`src/rtl/md_unit.sv`:
```
`default_nettype none
// +------------------------------------------------------------------------+
// | md_unit: iterative MULT/MULTU/DIV/DIVU engine that owns HI/LO.         |
// | Optional macro: MD_EARLY_OUT_EN (multiply stops once multiplier is 0). |
// | Revision: 1.0                                                          |
// +------------------------------------------------------------------------+
module md_unit #(
    parameter int WIDTH = 32
) (
    input  logic             clk,
    input  logic             rst,
    input  logic             start,
    input  logic [1:0]       op,
    input  logic [WIDTH-1:0] a,
    input  logic [WIDTH-1:0] b,
    input  logic             flush,
    input  logic             hilo_we,
    input  logic             hilo_sel,
    input  logic [WIDTH-1:0] wdata,
    output logic             busy,
    output logic             done,
    output logic [WIDTH-1:0] hi,
    output logic [WIDTH-1:0] lo
);
    localparam int              CW     = (WIDTH > 1) ? $clog2(WIDTH) : 1;
    localparam logic [CW-1:0]   C_LAST = CW'(WIDTH - 1);

    typedef enum logic [1:0] {
        S_IDLE = 2'd0,
        S_PREP = 2'd1,
        S_CALC = 2'd2,
        S_FIX  = 2'd3
    } state_t;

    state_t               r_state;
    logic [WIDTH-1:0]     r_a, r_b, r_y, r_hi, r_lo;
    logic [1:0]           r_op;
    logic [2*WIDTH-1:0]   r_acc, r_x;
    logic [CW-1:0]        r_cnt;
    logic                 r_neg_q, r_neg_r, r_divz, r_done;

    logic                 w_is_div, w_signed, w_neg_a, w_neg_b;
    logic [WIDTH-1:0]     w_abs_a, w_abs_b;
    logic [WIDTH:0]       w_rem_sh, w_diff;
    logic [2*WIDTH-1:0]   w_div_next, w_mul_next, w_prod;
    logic [WIDTH-1:0]     w_quo, w_rem;
    logic                 w_calc_last, w_prep_skip;

    assign w_is_div = r_op[1];
    assign w_signed = ~r_op[0];
    assign w_neg_a  = w_signed & r_a[WIDTH-1];
    assign w_neg_b  = w_signed & r_b[WIDTH-1];
    // The most negative value negates to itself, which read as unsigned is the correct magnitude.
    assign w_abs_a  = w_neg_a ? -r_a : r_a;
    assign w_abs_b  = w_neg_b ? -r_b : r_b;

    // Restoring divide: remainder in the upper half, quotient bits enter at the bottom.
    assign w_rem_sh   = {r_acc[2*WIDTH-1:WIDTH], r_acc[WIDTH-1]};
    assign w_diff     = w_rem_sh - {1'b0, r_y};
    assign w_div_next = w_diff[WIDTH] ? {w_rem_sh[WIDTH-1:0], r_acc[WIDTH-2:0], 1'b0}
                                      : {w_diff[WIDTH-1:0],   r_acc[WIDTH-2:0], 1'b1};

    // Multiply accumulates a left-shifting multiplicand so a partial product is always final.
    assign w_mul_next = r_y[0] ? (r_acc + r_x) : r_acc;

    assign w_prod = r_neg_q ? -r_acc : r_acc;
    assign w_quo  = r_neg_q ? -r_acc[WIDTH-1:0] : r_acc[WIDTH-1:0];
    assign w_rem  = r_neg_r ? -r_acc[2*WIDTH-1:WIDTH] : r_acc[2*WIDTH-1:WIDTH];

`ifdef MD_EARLY_OUT_EN
    assign w_calc_last = (r_cnt == C_LAST) || (!w_is_div && (r_y[WIDTH-1:1] == '0));
    assign w_prep_skip = !w_is_div && (w_abs_b == '0);
`else
    assign w_calc_last = (r_cnt == C_LAST);
    assign w_prep_skip = 1'b0;
`endif

    always_ff @(posedge clk) begin
        if (rst) begin
            r_state <= S_IDLE;
            r_a     <= '0;
            r_b     <= '0;
            r_y     <= '0;
            r_op    <= '0;
            r_acc   <= '0;
            r_x     <= '0;
            r_cnt   <= '0;
            r_neg_q <= 1'b0;
            r_neg_r <= 1'b0;
            r_divz  <= 1'b0;
            r_done  <= 1'b0;
            r_hi    <= '0;
            r_lo    <= '0;
        end else begin
            r_done <= 1'b0;
            case (r_state)
                S_IDLE: begin
                    if (hilo_we) begin
                        if (hilo_sel) r_hi <= wdata;
                        else          r_lo <= wdata;
                    end
                    if (start && !flush) begin
                        r_a     <= a;
                        r_b     <= b;
                        r_op    <= op;
                        r_state <= S_PREP;
                    end
                end
                S_PREP: begin
                    if (flush) begin
                        r_state <= S_IDLE;
                    end else begin
                        r_neg_q <= w_neg_a ^ w_neg_b;
                        r_neg_r <= w_neg_a;
                        r_divz  <= w_is_div && (r_b == '0);
                        r_cnt   <= '0;
                        r_y     <= w_abs_b;
                        if (w_is_div) begin
                            r_acc <= {{WIDTH{1'b0}}, w_abs_a};
                            r_x   <= '0;
                        end else begin
                            r_acc <= '0;
                            r_x   <= {{WIDTH{1'b0}}, w_abs_a};
                        end
                        if ((w_is_div && (r_b == '0)) || w_prep_skip) r_state <= S_FIX;
                        else                                          r_state <= S_CALC;
                    end
                end
                S_CALC: begin
                    if (flush) begin
                        r_state <= S_IDLE;
                    end else begin
                        if (w_is_div) begin
                            r_acc <= w_div_next;
                        end else begin
                            r_acc <= w_mul_next;
                            r_x   <= r_x << 1;
                            r_y   <= r_y >> 1;
                        end
                        r_cnt <= r_cnt + 1'b1;
                        if (w_calc_last) r_state <= S_FIX;
                    end
                end
                S_FIX: begin
                    if (r_divz) begin
                        r_hi <= r_a;
                        r_lo <= '1;
                    end else if (w_is_div) begin
                        r_hi <= w_rem;
                        r_lo <= w_quo;
                    end else begin
                        r_hi <= w_prod[2*WIDTH-1:WIDTH];
                        r_lo <= w_prod[WIDTH-1:0];
                    end
                    r_done  <= 1'b1;
                    r_state <= S_IDLE;
                end
                default: r_state <= S_IDLE;
            endcase
        end
    end

    assign busy = (r_state != S_IDLE);
    assign done = r_done;
    assign hi   = r_hi;
    assign lo   = r_lo;

endmodule
`default_nettype wire

```
`config.mk`:
```
export PLATFORM = asap7
export DESIGN_NAME = md_unit
export DESIGN_NICKNAME = d
export VERILOG_FILES = /design/src/rtl/md_unit.sv
export SDC_FILE = /design/constraint.sdc
export NUM_CORES = 1
export LEC_CHECK = 0
export ABC_AREA = 1
export BUFFER_PORTS_ARGS = -buffer_cell BUFx3_ASAP7_75t_R
export CAP_MARGIN = 20
export CORE_MARGIN = 0.75
export CORE_UTILIZATION = 30
export CORNER = BC
export DETAILED_ROUTE_END_ITERATION = 10
export PLACE_DENSITY = 0.6
export SLEW_MARGIN = 20
export SYNTH_ARGS = -nofsm -noshare
export SYNTH_HDL_FRONTEND = slang
export SYNTH_SLANG_ARGS = --single-unit
```
`constraint.sdc`:
```
# times in ps, capacitances in fF
create_clock -name clk -period 270 [get_ports clk]
set_input_delay 27 -clock clk [delete_from_list [all_inputs] [get_ports clk]]
set_output_delay 27 -clock clk [all_outputs]
set_load 2 [all_outputs]
```
==> report_table.html, run 1 <==
<table>
<tr><th>Metric</th><th>Value</th></tr>
<tr><th colspan="2">Status</th></tr>
<tr><td>Run status</td><td>finished with violations</td></tr>
<tr><td>Failing checks</td><td>negative setup slack</td></tr>
<tr><th colspan="2">Placed design</th></tr>
<tr><td>Area of placed instances</td><td>521 sq um</td></tr>
<tr><td>Worst slack at placement</td><td>-13.3 ps</td></tr>
<tr><td>Number of port buffers</td><td>169</td></tr>
<tr><td>Routability congestion estimate</td><td>0.636</td></tr>
<tr><td>Detail Placement HPWL</td><td>12100 um</td></tr>
<tr><th colspan="2">Power and ir drop</th></tr>
<tr><td>Internal</td><td>3.87 mW</td></tr>
<tr><td>Sw Share</td><td>0.371</td></tr>
<tr><td>Portion of total power attributed to combinational logic</td><td>0.455</td></tr>
<tr><td>Sequential group share of total power</td><td>0.315</td></tr>
<tr><td>Largest vdd supply drop</td><td>0.00666 V</td></tr>
<tr><td>Switching power of the nets</td><td>2.28 mW</td></tr>
<tr><td>PD cells</td><td>11100 nW/um^2</td></tr>
<tr><td>Total power</td><td>6.15 mW</td></tr>
<tr><td>Leakage Power</td><td>426 nW</td></tr>
<tr><td>Relative contribution of the clock network to total power</td><td>0.230</td></tr>
<tr><th colspan="2">Route</th></tr>
<tr><td>Initial detailed-routing violation count</td><td>609</td></tr>
<tr><td>Post-detailed-route via-to-cell ratio</td><td>7.45</td></tr>
<tr><td>Final routed wirelength across all metal layers</td><td>14700 um</td></tr>
<tr><td>Pre-antenna DRT Iters</td><td>5</td></tr>
<tr><td>DRT antenna net count</td><td>0</td></tr>
<tr><td>DRC</td><td>0</td></tr>
<tr><td>Detail-routed net length per standard cell</td><td>2.74 um</td></tr>
<tr><td>Vias post-DR</td><td>40.0k</td></tr>
<tr><th colspan="2">Worst setup path</th></tr>
<tr><td>Sort of element at the end of the critical path</td><td>register</td></tr>
<tr><td>Worst R2R Setup Slack</td><td>-22 ps</td></tr>
<tr><td>Worst reg2reg path endpoint</td><td>r_acc[56]$_SDFFE_PP0P_</td></tr>
<tr><td>Worst-path maximum fanout</td><td>15</td></tr>
<tr><td>Beginning of the worst register-to-register path</td><td>r_acc[53]$_SDFFE_PP0P_</td></tr>
<tr><td>Startpoint Class</td><td>register</td></tr>
<tr><td>Worst setup path endpoint</td><td>r_acc[56]$_SDFFE_PP0P_</td></tr>
<tr><td>Critical Path AT</td><td>348 ps</td></tr>
<tr><td>CP startpoint</td><td>r_acc[53]$_SDFFE_PP0P_</td></tr>
<tr><td>Data required time at the worst endpoint</td><td>326 ps</td></tr>
<tr><td>Number of cells on the worst reg-to-reg path</td><td>14</td></tr>
<tr><td>Kind of critical path</td><td>reg2reg</td></tr>
<tr><th colspan="2">Timing</th></tr>
<tr><td>Worst-margin pin slew</td><td>214 ps</td></tr>
<tr><td>Final worst setup slack</td><td>-22.4 ps</td></tr>
<tr><td>Setup violators final</td><td>57</td></tr>
<tr><td>Top achievable clock speed</td><td>3420 MHz</td></tr>
<tr><td>Setup clock skew after layout</td><td>9.73 ps</td></tr>
<tr><td>Slew margin rel.</td><td>0.333</td></tr>
<tr><td>Share of the clock period used by the worst path</td><td>1.08</td></tr>
<tr><td>RSZ-0062 raised after global routing</td><td>true</td></tr>
<tr><td>Final number of hold-violating endpoints</td><td>0</td></tr>
<tr><td>Final count of pins violating max slew</td><td>0</td></tr>
<tr><td>Post-layout minimum cycle time</td><td>292 ps</td></tr>
<tr><th colspan="2">Floorplan</th></tr>
<tr><td>Core Area</td><td>1510 sq um</td></tr>
<tr><td>Die extent in y</td><td>40.4 um</td></tr>
<tr><td>Die boundary width</td><td>40.4 um</td></tr>
<tr><td>Total Die Area</td><td>1640 sq um</td></tr>
<tr><td>Num ports</td><td>170</td></tr>
<tr><td>Starting density of the core</td><td>0.301</td></tr>
<tr><td>Number of standard-cell rows in the floorplan</td><td>144</td></tr>
<tr><th colspan="2">Synth</th></tr>
<tr><td>Avg Inst Size Synth</td><td>0.111 sq um</td></tr>
<tr><td>Yosys warns</td><td>1</td></tr>
<tr><td>Netlist area before placement</td><td>455 sq um</td></tr>
<tr><td>Nets in the synthesized netlist</td><td>4209</td></tr>
<tr><td>Cell count after synthesis</td><td>4103</td></tr>
<tr><td>Sequential cell area fraction in the yosys report</td><td>0.193</td></tr>
<tr><td>Post-synthesis register bit count</td><td>301</td></tr>
<tr><td>Number of unique standard cell types used by synthesis</td><td>40</td></tr>
<tr><th colspan="2">Clocking</th></tr>
<tr><td>Buffer depth of the longest clock path</td><td>3</td></tr>
<tr><td>Clock tree from TritonCTS</td><td>done</td></tr>
<tr><td>Clock network latency to the later pin of the worst-skew pair</td><td>74 ps</td></tr>
<tr><td>CTS H-tree lvls</td><td>1</td></tr>
<tr><td>Number of buffers inserted during clock tree synthesis</td><td>18</td></tr>
<tr><td>Clock tree sinks</td><td>301</td></tr>
<tr><td>Clock transition at the registers of the reported paths</td><td>18 ps</td></tr>
<tr><td>Clock Root Buffer</td><td>BUFx8_ASAP7_75t_R</td></tr>
<tr><th colspan="2">Global route</th></tr>
<tr><td>Number of global-route vias before repair</td><td>35.6k</td></tr>
<tr><td>Largest net degree at the start of global routing</td><td>77</td></tr>
<tr><td>M2 demand-to-capacity share in global routing</td><td>0.248</td></tr>
<tr><td>M3 routing resource usage after global routing</td><td>0.218</td></tr>
<tr><td>Wire length of the first global-routing pass</td><td>21100 um</td></tr>
<tr><td>Most crowded layer after global routing</td><td>M2</td></tr>
<tr><td>M4 Use GR</td><td>0.0286</td></tr>
<tr><td>Global routing usage summed across all routing layers</td><td>0.105</td></tr>
<tr><td>Global route total overflow</td><td>0</td></tr>
<tr><th colspan="2">Final layout</th></tr>
<tr><td>Layout area overhead</td><td>21.9%</td></tr>
<tr><td>Layout cell share with drive strength beyond 1</td><td>0.397</td></tr>
<tr><td>Post-Layout Inst Area</td><td>555 sq um</td></tr>
<tr><td># diodes</td><td>0</td></tr>
<tr><td>Nets</td><td>5106</td></tr>
<tr><th colspan="2">Min path</th></tr>
<tr><td>Worst Hold Class</td><td>in2reg</td></tr>
<tr><th colspan="2">Flow run</th></tr>
<tr><td>Number of max-capacitance violations reported</td><td>0</td></tr>
</table>
==> cell usage in the layout, fill, tap and decap left out, types with 81 or more instances in the layout <==
cell type,netlist,layout
BUFx3_ASAP7_75t_R,25,767
INVx1_ASAP7_75t_R,533,520
NAND2x1_ASAP7_75t_R,480,475
NOR2x1_ASAP7_75t_R,438,421
AOI21x1_ASAP7_75t_R,399,399
OAI21x1_ASAP7_75t_R,351,351
AO21x1_ASAP7_75t_R,306,305
DFFHQNx1_ASAP7_75t_R,301,291
BUFx2_ASAP7_75t_R,214,290
OA21x2_ASAP7_75t_R,210,210
XOR2x2_ASAP7_75t_R,174,174
AND2x2_ASAP7_75t_R,164,163
XNOR2x2_ASAP7_75t_R,100,100
OA211x2_ASAP7_75t_R,81,81
==> worst min-delay path by stage <==
stage | startpoint | end | slack (ps) | cells after the start
detailed placement | lo[4]$_SDFFE_PP0P_ | lo[4]$_SDFFE_PP0P_ | 42 | 1
global route | wdata[28] | hi[28]$_SDFFE_PP0P_ | 2 | 6
finish | wdata[31] | lo[31]$_SDFFE_PP0P_ | 6 | 6
global placement | lo[21]$_SDFFE_PP0P_ | lo[21]$_SDFFE_PP0P_ | 42 | 1
floorplan | wdata[14] | hi[14]$_SDFFE_PP0P_ | 32 | 2
CTS | wdata[28] | hi[28]$_SDFFE_PP0P_ | 0.06 | 6
==> power by group through the flow <==
stage / combinational, mW / clock, mW / sequential, mW
finish: 2.80 / 1.41 / 1.93
global route: 2.89 / 1.46 / 1.94
CTS: 2.72 / 1.42 / 1.93
detailed placement: 2.58 / 0 / 1.99
global placement: 2.57 / 0 / 1.99
floorplan: 2.01 / 0 / 1.97
==> flip-flops by register name (all words and copies together) (netlist names) <==
name	count
r_acc	64
r_divz	1
lo	32
r_a	32
r_x	64
r_cnt	5
done	1
r_y	32
r_neg_q	1
r_op	2
r_state	2
hi	32
r_neg_r	1
r_b	32
==> critical path, cell delays in order (launching register included) <==
cell and delay (ps):
DFFHQNx1_ASAP7_75t_R 48, BUFx3_ASAP7_75t_R 19, XOR2x2_ASAP7_75t_R 28, NOR2x2_ASAP7_75t_R 11, AOI21x1_ASAP7_75t_R 16, OAI21x1_ASAP7_75t_R 14
AOI21x1_ASAP7_75t_R 19, BUFx3_ASAP7_75t_R 19, NAND3x2_ASAP7_75t_R 9, NAND2x2_ASAP7_75t_R 17, BUFx6f_ASAP7_75t_R 23, OAI21x1_ASAP7_75t_R 10
NOR2x1_ASAP7_75t_R 13, OAI21x1_ASAP7_75t_R 9, AOI21x1_ASAP7_75t_R 11
==> final cells by class <==
class	count	area [sq um]
Fill cell	7297	959
Multi-Input combinational cell	2996	325
Timing Repair Buffer	1131	99.0
Sequential cell	301	87.9
Inverter	552	24.7
Tap cell	361	10.5
Clock buffer	27	6.90
Clock inverter	5	0.744
==> synthesized netlist by cell type, drive strengths merged <==
cell type,count,area [sq um]
AND2,164,14.3
AND3,61,5.34
AND4,24,2.45
AO21,306,26.8
AO22,3,0.394
AO221,15,2.19
AO32,34,3.97
AOI21,399,46.5
AOI22,3,0.437
AOI221,37,7.55
BUF,254,19.9
DFFHQN,301,87.8
FA,2,0.408
INV,552,24.4
MAJ,6,0.787
NAND2,487,43.0
NAND3,58,9.43
NOR2,446,39.5
NOR3,7,1.12
OA21,210,21.4
OA211,81,9.45
OAI21,351,40.9
OAI22,2,0.292
OR2,4,0.350
OR3,4,0.350
OR4,14,1.43
OR5,4,0.467
XNOR2,100,16.0
XOR2,174,27.9
==> layer usage <==
layer	routed length, um	vias to the layer above
M2	5520	22300
M7	3	-
M1	-	15200
M4	1680	277
M5	364	6
M3	7160	2287
M6	4	4
==> repair_timing <==
action                                  in CTS  in global routing
setup buffers                               10                 29
hold endpoints to repair                   135                  1
pin swaps                                   16                124
gates resized for setup                      9                 34
gates cloned                                 2                  0
endpoints found under the setup margin      40                 86
hold buffers                               289                  1
==> stage by stage <==
| stage | TNS [ps] | utilization | std cells | hold slack (ps) |
|---|---|---|---|---|
| after CTS | -557 | 0.364 | 5346 | 0.0583 |
| final | -759 | 0.366 | 5373 | 5.95 |
| after floorplan | -506 | - | 4103 | 31.7 |
| after global routing | -1341 | 0.366 | 5373 | 1.75 |
| after detailed placement | -302 | 0.344 | 5013 | 41.7 |
| after global placement | -313 | 0.344 | 5013 | 42.4 |
==> cells by family (layout without fill, tap and decap cells) <==
kind of cell             after synthesis  after routing  synth area share
AO/OA/AOI/OAI                       1441           1441             0.352
flip-flops                           301            301             0.193
adder cells (fa/ha/maj)                8              8           0.00263
buffers and inverters                806           1715            0.0974
XOR/XNOR                             274            274            0.0966
AND/OR/NAND/NOR                     1273           1273             0.259
No activity file was read; power rests on OpenSTA's default activity.
==> run 2: changes to the inputs <==
- PLACE_DENSITY: 0.6 -> 0.49
==> run 2 against run 1 <==
- the run still ends with negative setup slack unresolved
- via count grew 0.35%
- clock skew grew 0.13 ps
- global-route usage grew 0.72 points
- register-to-register slack gained 6 ps
- critical path depth grew 4
- worst setup slack gained 6.0 ps
- count of clock-buffer cells in the layout grew 3
- total power grew 4.2%
- cell area grew 2.4%
- clock power grew 9.9%
- combinational power grew 4%
- utilization grew 0.88 points
- largest power group unchanged
==> report_table.html, run 2 (synthesis gave the netlist of run 1 again) <==
<table>
<tr><th>Metric</th><th>Value</th></tr>
<tr><th colspan="2">Global route</th></tr>
<tr><td>Number of global-route vias before repair</td><td>35.7k (+0.34%)</td></tr>
<tr><td>Largest net degree at the start of global routing</td><td>77 (unchanged)</td></tr>
<tr><td>Global routing usage summed across all routing layers</td><td>0.113 (+0.00723)</td></tr>
<tr><td>Wire length of the first global-routing pass</td><td>22200 um (+4.8%)</td></tr>
<tr><td>Global route total overflow</td><td>0 (unchanged)</td></tr>
<tr><th colspan="2">Worst setup path</th></tr>
<tr><td>Startpoint Class</td><td>register</td></tr>
<tr><td>Number of cells on the worst reg-to-reg path</td><td>18 (+4)</td></tr>
<tr><td>Worst-path maximum fanout</td><td>8 (-7)</td></tr>
<tr><td>Kind of critical path</td><td>reg2reg</td></tr>
<tr><td>Sort of element at the end of the critical path</td><td>register</td></tr>
<tr><td>Data required time at the worst endpoint</td><td>326 ps (about the same)</td></tr>
<tr><td>Critical Path AT</td><td>343 ps (-5 ps)</td></tr>
<tr><th colspan="2">Min path</th></tr>
<tr><td>Hold-critical path depth</td><td>6 (unchanged)</td></tr>
<tr><td>Worst Hold Class</td><td>in2reg</td></tr>
<tr><th colspan="2">Clocking</th></tr>
<tr><td>Number of buffers inserted during clock tree synthesis</td><td>20 (+2)</td></tr>
<tr><td>Clock network latency to the later pin of the worst-skew pair</td><td>75 ps (about the same)</td></tr>
<tr><td>Buffer depth of the longest clock path</td><td>3 (unchanged)</td></tr>
<tr><td>Clock tree sinks</td><td>301 (unchanged)</td></tr>
<tr><td>Clock transition at the registers of the reported paths</td><td>16 ps (-3 ps)</td></tr>
<tr><td>Clock Root Buffer</td><td>BUFx8_ASAP7_75t_R</td></tr>
<tr><td>Clock tree from TritonCTS</td><td>done</td></tr>
<tr><td>CTS H-tree lvls</td><td>1 (unchanged)</td></tr>
<tr><th colspan="2">Timing</th></tr>
<tr><td>Share of the clock period used by the worst path</td><td>1.06 (-0.0224)</td></tr>
<tr><td>RSZ-0062 raised after global routing</td><td>true</td></tr>
<tr><td>Worst-margin pin slew</td><td>224 ps (+10.3 ps)</td></tr>
<tr><td>Setup clock skew after layout</td><td>9.86 ps (+0.134 ps)</td></tr>
<tr><td>Slew margin rel.</td><td>0.300 (-0.0322)</td></tr>
<tr><td>Final count of pins violating max slew</td><td>0 (unchanged)</td></tr>
<tr><td>Final number of hold-violating endpoints</td><td>0 (unchanged)</td></tr>
<tr><td>Setup violators final</td><td>51 (-11%)</td></tr>
<tr><td>Post-layout minimum cycle time</td><td>286 ps (-6.04 ps)</td></tr>
<tr><td>Final worst setup slack</td><td>-16.4 ps (+6.04 ps)</td></tr>
<tr><td>Top achievable clock speed</td><td>3490 MHz (+2.1%)</td></tr>
<tr><th colspan="2">Final layout</th></tr>
<tr><td>Layout cell share with drive strength beyond 1</td><td>0.420 (+0.0229)</td></tr>
<tr><td>Most common library cell in the layout ignoring fill and taps</td><td>BUFx3_ASAP7_75t_R</td></tr>
<tr><td>Filler cells</td><td>7827 (+7.3%)</td></tr>
<tr><td># diodes</td><td>0 (unchanged)</td></tr>
<tr><td>Most frequent cells in the layout</td><td>832 x BUFx3_ASAP7_75t_R, 514 x INVx1_ASAP7_75t_R, 464 x NAND2x1_ASAP7_75t_R, 402 x NOR2x1_ASAP7_75t_R, 399 x AOI21x1_ASAP7_75t_R</td></tr>
<tr><td>Registers with the most flip-flops</td><td>r_acc (64), r_x (64)</td></tr>
<tr><td>Layout Cells excl Fill</td><td>5485 (+2.1%)</td></tr>
<tr><td>Nets</td><td>5217 (+2.2%)</td></tr>
<tr><td>Layout area overhead</td><td>24.9%</td></tr>
<tr><th colspan="2">Power and ir drop</th></tr>
<tr><td>Largest vdd supply drop</td><td>0.00594 V (-11%)</td></tr>
<tr><td>PD cells</td><td>11300 nW/um^2 (+1.7%)</td></tr>
<tr><td>Leakage Power</td><td>440 nW (+3.4%)</td></tr>
<tr><th colspan="2">Route</th></tr>
<tr><td>Initial detailed-routing violation count</td><td>498 (-18%)</td></tr>
<tr><td>DRT antenna net count</td><td>0 (unchanged)</td></tr>
<tr><td>Detail-routed net length per standard cell</td><td>2.86 um (+4.4%)</td></tr>
<tr><td>Post-detailed-route via-to-cell ratio</td><td>7.33 (-1.7%)</td></tr>
<tr><td>Vias post-DR</td><td>40.2k (+0.35%)</td></tr>
<tr><td>Pre-antenna DRT Iters</td><td>4 (-1)</td></tr>
<tr><td>DRC</td><td>0 (unchanged)</td></tr>
<tr><td>Final routed wirelength across all metal layers</td><td>15700 um (+6.6%)</td></tr>
<tr><th colspan="2">Floorplan</th></tr>
<tr><td>Num ports</td><td>170 (unchanged)</td></tr>
<tr><td>Die extent in y</td><td>40.4 um (unchanged)</td></tr>
<tr><td>Number of standard-cell rows in the floorplan</td><td>144 (unchanged)</td></tr>
<tr><td>Total Die Area</td><td>1640 sq um (unchanged)</td></tr>
<tr><td>Starting density of the core</td><td>0.301 (unchanged)</td></tr>
<tr><td>Core Area</td><td>1510 sq um (unchanged)</td></tr>
<tr><td>Die boundary width</td><td>40.4 um (unchanged)</td></tr>
<tr><th colspan="2">Placed design</th></tr>
<tr><td>Detail Placement HPWL</td><td>13100 um (+8.2%)</td></tr>
<tr><td>Number of instances in the placed design</td><td>5064 (+1.0%)</td></tr>
<tr><td>Routability congestion estimate</td><td>0.629 (-1.0%)</td></tr>
<tr><td>Number of port buffers</td><td>169 (unchanged)</td></tr>
<tr><td>Worst slack at placement</td><td>-13.7 ps (-0.356 ps)</td></tr>
<tr><th colspan="2">Status</th></tr>
<tr><td>Failing checks</td><td>negative setup slack</td></tr>
<tr><td>Run status</td><td>finished with violations</td></tr>
<tr><th colspan="2">Flow run</th></tr>
<tr><td>Number of max-capacitance violations reported</td><td>0 (unchanged)</td></tr>
</table>
-- run 2: changes by cell type in the layout (fill, tap and decap cells not counted), moves of 12 or more --
cell and delta:
BUFx2_ASAP7_75t_R +39, NOR2x2_ASAP7_75t_R +19, NOR2x1_ASAP7_75t_R -19, DFFHQNx1_ASAP7_75t_R -12
DFFHQNx2_ASAP7_75t_R +12, BUFx3_ASAP7_75t_R +65
-- run 2: repair_timing --
action,CTS,global route
setup buffers,26,34
gates resized for setup,60,39
cloned,1,0
hold buffers,328,0
setup endpoints to repair,61,87
endpoints found under the hold margin,134,0
pin swaps,77,72
-- run 2: per-layer routing --
| layer | vias up | wire [um] | global-route usage |
|---|---|---|---|
| M4 | 222 | 1170 | 0.0202 |
| M1 | 15400 | - | - |
| M6 | 0 | 3 | 0 |
| M5 | 4 | 258 | 0.0118 |
| M7 | - | 0 | 0 |
| M2 | 22600 | 6260 | 0.265 |
| M3 | 1891 | 8020 | 0.244 |
-- run 2: final timing paths --
path / start / to / slack (ps)
max: r_y[0]$_SDFFE_PP0P_ / r_acc[56]$_SDFFE_PP0P_ / -16
max reg2reg: r_y[0]$_SDFFE_PP0P_ / r_acc[56]$_SDFFE_PP0P_ / -16
min reg2reg: lo[29]$_SDFFE_PP0P_ / lo[29]$_SDFFE_PP0P_ / 43
min: wdata[16] / lo[16]$_SDFFE_PP0P_ / 5
-- run 2: through the flow --
| stage | setup TNS (ps) | total power, mW | hold WS [ps] | utilization | area (sq um) |
|---|---|---|---|---|---|
| global placement | -382 | 4.62 | 42.6 | 0.347 | 525 |
| detailed placement | -395 | 4.61 | 42.0 | 0.347 | 525 |
| global route | -1080 | 6.57 | 1.35 | 0.375 | 568 |
| CTS | -453 | 6.35 | 0.0286 | 0.372 | 563 |
| finish | -512 | 6.40 | 5.25 | 0.375 | 568 |
| floorplan | -506 | 3.97 | 31.7 | - | 456 |
-- run 2: area by class of cell --
cell class | count | area (sq um) | area share
Multi-Input combinational cell | 2996 | 327 | 0.575
Timing Repair Buffer | 1240 | 108 | 0.191
Sequential cell | 301 | 88.1 | 0.155
Inverter | 552 | 24.7 | 0.0435
Tap cell | 361 | 10.5 | 0.0185
Clock buffer | 30 | 7.93 | 0.0140
Clock inverter | 5 | 1.44 | 0.00254
-- run 2: worst max-delay path, stage by stage (launching register included) --
cell	delay, ps
DFFHQNx1_ASAP7_75t_R	39
INVx1_ASAP7_75t_R	13
NAND2x2_ASAP7_75t_R	9
INVx2_ASAP7_75t_R	8
FAx1_ASAP7_75t_R	15
BUFx3_ASAP7_75t_R	20
NAND2x2_ASAP7_75t_R	10
AOI21x1_ASAP7_75t_R	10
NAND2x1_ASAP7_75t_R	11
AOI21x1_ASAP7_75t_R	10
OAI21x1_ASAP7_75t_R	12
BUFx3_ASAP7_75t_R	17
NAND3x2_ASAP7_75t_R	9
NAND2x2_ASAP7_75t_R	20
BUFx6f_ASAP7_75t_R	23
OAI21x1_ASAP7_75t_R	9
NOR2x1_ASAP7_75t_R	11
OAI21x1_ASAP7_75t_R	9
AOI21x1_ASAP7_75t_R	11
-- run 2: power by group --
| group | total (mW) | internal [mW] | switching [mW] |
|---|---|---|---|
| combinational | 2.91 | 1.38 | 1.53 |
| sequential | 1.93 | 1.83 | 0.104 |
| clock | 1.55 | 0.840 | 0.714 |
| total | 6.40 | 4.06 | 2.35 |
==> run 3: changes to the inputs <==
- CTS_BUF_LIST: unset -> BUFx4_ASAP7_75t_R BUFx8_ASAP7_75t_R BUFx16f_ASAP7_75t_R
- SLEW_MARGIN: 20 -> unset
==> run 3 against run 2 <==
- the flow still finishes with violations (negative setup slack)
- sequential power about the same
- largest power group unchanged
- non-clock buffer count increased by 10
- die area did not move
- register-to-register slack is essentially flat
- clock power down 3%
- cell area is essentially flat
- flip-flop and latch count stayed put
- via count is essentially flat
- count of clock-buffer cells in the layout is 3 lower
- critical endpoint is now r_acc[60]$_SDFFE_PP0P_
- final cell count up 0.18%
- worst hold slack got worse by 0.80 ps
- utilization hardly changed
==> report_table.html, run 3 (synthesis gave the netlist of run 1 again) <==
<table>
<tr><th>Metric</th><th>Value</th></tr>
<tr><th colspan="2">Final layout</th></tr>
<tr><td>Seq. cell area</td><td>88.0 sq um (about the same)</td></tr>
<tr><td>Multi-input combinational cell area</td><td>327 sq um (-0.10%)</td></tr>
<tr><td>Most common library cell in the layout ignoring fill and taps</td><td>BUFx3_ASAP7_75t_R</td></tr>
<tr><td># diodes</td><td>0 (unchanged)</td></tr>
<tr><td>Layout area overhead</td><td>24.8% (about the same)</td></tr>
<tr><td>Registers with the most flip-flops</td><td>r_acc (64), r_x (64)</td></tr>
<tr><td>Layout Cells excl Fill</td><td>5495 (+0.18%)</td></tr>
<tr><td>Layout cell share with drive strength beyond 1</td><td>0.418 (-0.00160)</td></tr>
<tr><td>Final Core Density</td><td>0.375 (about the same)</td></tr>
<tr><td>Filler cells</td><td>7801 (-0.33%)</td></tr>
<tr><td>Nets</td><td>5227 (+0.19%)</td></tr>
<tr><td>Most frequent cells in the layout</td><td>831 x BUFx3_ASAP7_75t_R, 517 x INVx1_ASAP7_75t_R, 466 x NAND2x1_ASAP7_75t_R, 406 x NOR2x1_ASAP7_75t_R, 399 x AOI21x1_ASAP7_75t_R</td></tr>
<tr><td>Post-Layout Inst Area</td><td>568 sq um (about the same)</td></tr>
<tr><th colspan="2">Placed design</th></tr>
<tr><td>Detail Placement HPWL</td><td>13100 um (unchanged)</td></tr>
<tr><td>Area of placed instances</td><td>525 sq um (unchanged)</td></tr>
<tr><td>Number of port buffers</td><td>169 (unchanged)</td></tr>
<tr><td>Number of instances in the placed design</td><td>5064 (unchanged)</td></tr>
<tr><td>Routability congestion estimate</td><td>0.629 (unchanged)</td></tr>
<tr><td>Worst slack at placement</td><td>-13.7 ps (unchanged)</td></tr>
<tr><th colspan="2">Timing</th></tr>
<tr><td>Final count of pins violating max slew</td><td>0 (unchanged)</td></tr>
<tr><td>Share of the clock period used by the worst path</td><td>1.06 (+0.00303)</td></tr>
<tr><td>Worst-margin pin slew</td><td>207 ps (-16.7 ps)</td></tr>
<tr><td>Setup clock skew after layout</td><td>10.6 ps (+0.721 ps)</td></tr>
<tr><td>RSZ-0062 raised after global routing</td><td>true</td></tr>
<tr><td>Final worst setup slack</td><td>-17.2 ps (-0.819 ps)</td></tr>
<tr><td>Setup violators final</td><td>57 (+12%)</td></tr>
<tr><td>Setup TNS</td><td>-585 ps (-72.3 ps)</td></tr>
<tr><td>Top achievable clock speed</td><td>3480 MHz (-0.29%)</td></tr>
<tr><td>Slew margin rel.</td><td>0.353 (+0.0522)</td></tr>
<tr><td>Final number of hold-violating endpoints</td><td>0 (unchanged)</td></tr>
<tr><td>Post-layout minimum cycle time</td><td>287 ps (+0.819 ps)</td></tr>
<tr><th colspan="2">Clocking</th></tr>
<tr><td>Clock tree sinks</td><td>301 (unchanged)</td></tr>
<tr><td>CTS H-tree lvls</td><td>1 (unchanged)</td></tr>
<tr><td>Buffer depth of the longest clock path</td><td>3 (unchanged)</td></tr>
<tr><td>Clock tree from TritonCTS</td><td>done</td></tr>
<tr><td>Clock transition at the registers of the reported paths</td><td>16 ps (about the same)</td></tr>
<tr><td>Clock network latency to the later pin of the worst-skew pair</td><td>77 ps (+2 ps)</td></tr>
<tr><td>Number of buffers inserted during clock tree synthesis</td><td>20 (unchanged)</td></tr>
<tr><td>Clock Root Buffer</td><td>BUFx8_ASAP7_75t_R</td></tr>
<tr><th colspan="2">Worst setup path</th></tr>
<tr><td>Kind of critical path</td><td>reg2reg</td></tr>
<tr><td>Worst-path maximum fanout</td><td>3 (-5)</td></tr>
<tr><td>Worst path cell trace</td><td>NOR2x1, FAx1, INVx1, NAND3x1, AOI21x1, NAND3x1, BUFx3, AOI21x1, OAI21x1, INVx1, OAI21x1, AOI21x1, OAI21x1, AOI21x1</td></tr>
<tr><td>Sort of element at the end of the critical path</td><td>register</td></tr>
<tr><td>Number of cells on the worst reg-to-reg path</td><td>14 (-4)</td></tr>
<tr><td>Critical Path AT</td><td>348 ps (+6 ps)</td></tr>
<tr><td>CP startpoint</td><td>r_acc[0]$_SDFFE_PP0P_</td></tr>
<tr><td>Beginning of the worst register-to-register path</td><td>r_acc[0]$_SDFFE_PP0P_</td></tr>
<tr><td>Longest individual stage delay on the worst path</td><td>44 ps (+5 ps)</td></tr>
<tr><td>Cell with the largest stage delay on the worst path</td><td>DFFHQNx1_ASAP7_75t_R</td></tr>
<tr><td>Startpoint Class</td><td>register</td></tr>
<tr><td>Cell occurring most often along the worst timing path</td><td>AOI21x1_ASAP7_75t_R</td></tr>
<tr><td>Data required time at the worst endpoint</td><td>331 ps (+5 ps)</td></tr>
<tr><th colspan="2">Global route</th></tr>
<tr><td>Global routing usage summed across all routing layers</td><td>0.113 (+0.000146)</td></tr>
<tr><td>Largest net degree at the start of global routing</td><td>77 (unchanged)</td></tr>
<tr><td>Wire length of the first global-routing pass</td><td>22200 um (+0.16%)</td></tr>
<tr><td>Global route total overflow</td><td>0 (unchanged)</td></tr>
<tr><td>Number of global-route vias before repair</td><td>35.8k (+0.18%)</td></tr>
<tr><th colspan="2">Power and ir drop</th></tr>
<tr><td>PD cells</td><td>11200 nW/um^2 (-0.75%)</td></tr>
<tr><td>Largest vdd supply drop</td><td>0.00606 V (+2.0%)</td></tr>
<tr><td>Leakage Power</td><td>439 nW (-0.30%)</td></tr>
<tr><th colspan="2">Route</th></tr>
<tr><td>DRC</td><td>0 (unchanged)</td></tr>
<tr><td>DRT antenna net count</td><td>0 (unchanged)</td></tr>
<tr><td>Vias post-DR</td><td>40.2k (+0.087%)</td></tr>
<tr><td>Pre-antenna DRT Iters</td><td>4 (unchanged)</td></tr>
<tr><td>Detail-routed net length per standard cell</td><td>2.87 um (+0.15%)</td></tr>
<tr><td>Post-detailed-route via-to-cell ratio</td><td>7.32 (about the same)</td></tr>
<tr><td>Final routed wirelength across all metal layers</td><td>15800 um (+0.33%)</td></tr>
<tr><td>Initial detailed-routing violation count</td><td>459 (-7.8%)</td></tr>
<tr><th colspan="2">Min path</th></tr>
<tr><td>Worst Hold Class</td><td>in2reg</td></tr>
<tr><td>Origin of the worst min-delay path</td><td>wdata[16]</td></tr>
<tr><td>Hold-critical path depth</td><td>6 (unchanged)</td></tr>
<tr><th colspan="2">Floorplan</th></tr>
<tr><td>Core Area</td><td>1510 sq um (unchanged)</td></tr>
<tr><td>Num ports</td><td>170 (unchanged)</td></tr>
<tr><td>Die extent in y</td><td>40.4 um (unchanged)</td></tr>
<tr><td>Die boundary width</td><td>40.4 um (unchanged)</td></tr>
<tr><td>Starting density of the core</td><td>0.301 (unchanged)</td></tr>
<tr><td>Total Die Area</td><td>1640 sq um (unchanged)</td></tr>
<tr><td>Number of standard-cell rows in the floorplan</td><td>144 (unchanged)</td></tr>
<tr><th colspan="2">Status</th></tr>
<tr><td>Failing checks</td><td>negative setup slack</td></tr>
<tr><td>Run status</td><td>finished with violations</td></tr>
<tr><th colspan="2">Flow run</th></tr>
<tr><td>Number of max-capacitance violations reported</td><td>0 (unchanged)</td></tr>
</table>
## run 3: metal layers
layer	part of all wire	wire (um)	track usage	up-vias
M4	0.077	1210	0.0205	202
M6	0	0	0	0
M3	0.51	8050	0.245	1874
M5	0.016	250	0.0116	2
M7	0	0	0	-
M2	0.40	6240	0.265	22700
M1	-	-	-	15500
## run 3: cell type report
cell class | count | share of cell area
Sequential cell | 301 | 0.155
Tap cell | 361 | 0.0185
Multi-Input combinational cell | 2996 | 0.575
Inverter | 552 | 0.0435
Clock buffer | 27 | 0.0129
Clock inverter | 8 | 0.00285
Timing Repair Buffer | 1250 | 0.192
## run 3: through the flow
| step | hold WS [ps] | power (mW) |
|---|---|---|
| detailed placement | 42.0 | 4.61 |
| global placement | 42.6 | 4.62 |
| finish | 4.45 | 6.35 |
| global route | 1.39 | 6.51 |
| CTS | 0.0336 | 6.29 |
| floorplan | 31.7 | 3.97 |
## run 3: path summary, 6_finish.rpt
path / to / slack [ps]
min reg2reg: lo[4]$_SDFFE_PP0P_ / 43
max: r_acc[60]$_SDFFE_PP0P_ / -17
min: lo[16]$_SDFFE_PP0P_ / 4
max reg2reg: r_acc[60]$_SDFFE_PP0P_ / -17
## run 3: report_power, final
group	total [mW]	internal, mW	leakage, nW	switching [mW]
clock	1.50	0.785	7.92	0.712
combinational	2.92	1.39	381	1.53
sequential	1.94	1.83	49.9	0.105
## run 3: timing repair
item                                    in CTS  in global routing
pin swaps                                   75                 92
hold buffers                               340                  0
endpoints found under the hold margin      134                  0
setup buffers                               27                 31
gates resized for setup                     50                 35
endpoints found under the setup margin      61                 89
gates cloned                                 1                  0
## run 3: critical path, delay by kind of cell, from the launching register on
family | cells | cell delay (ps)
adders and majority gates | 1 | 25
buffers and inverters | 3 | 45
AOI/OAI and AO/OA | 7 | 94
DFF | 1 | 44
and+or+nand+nor | 3 | 61
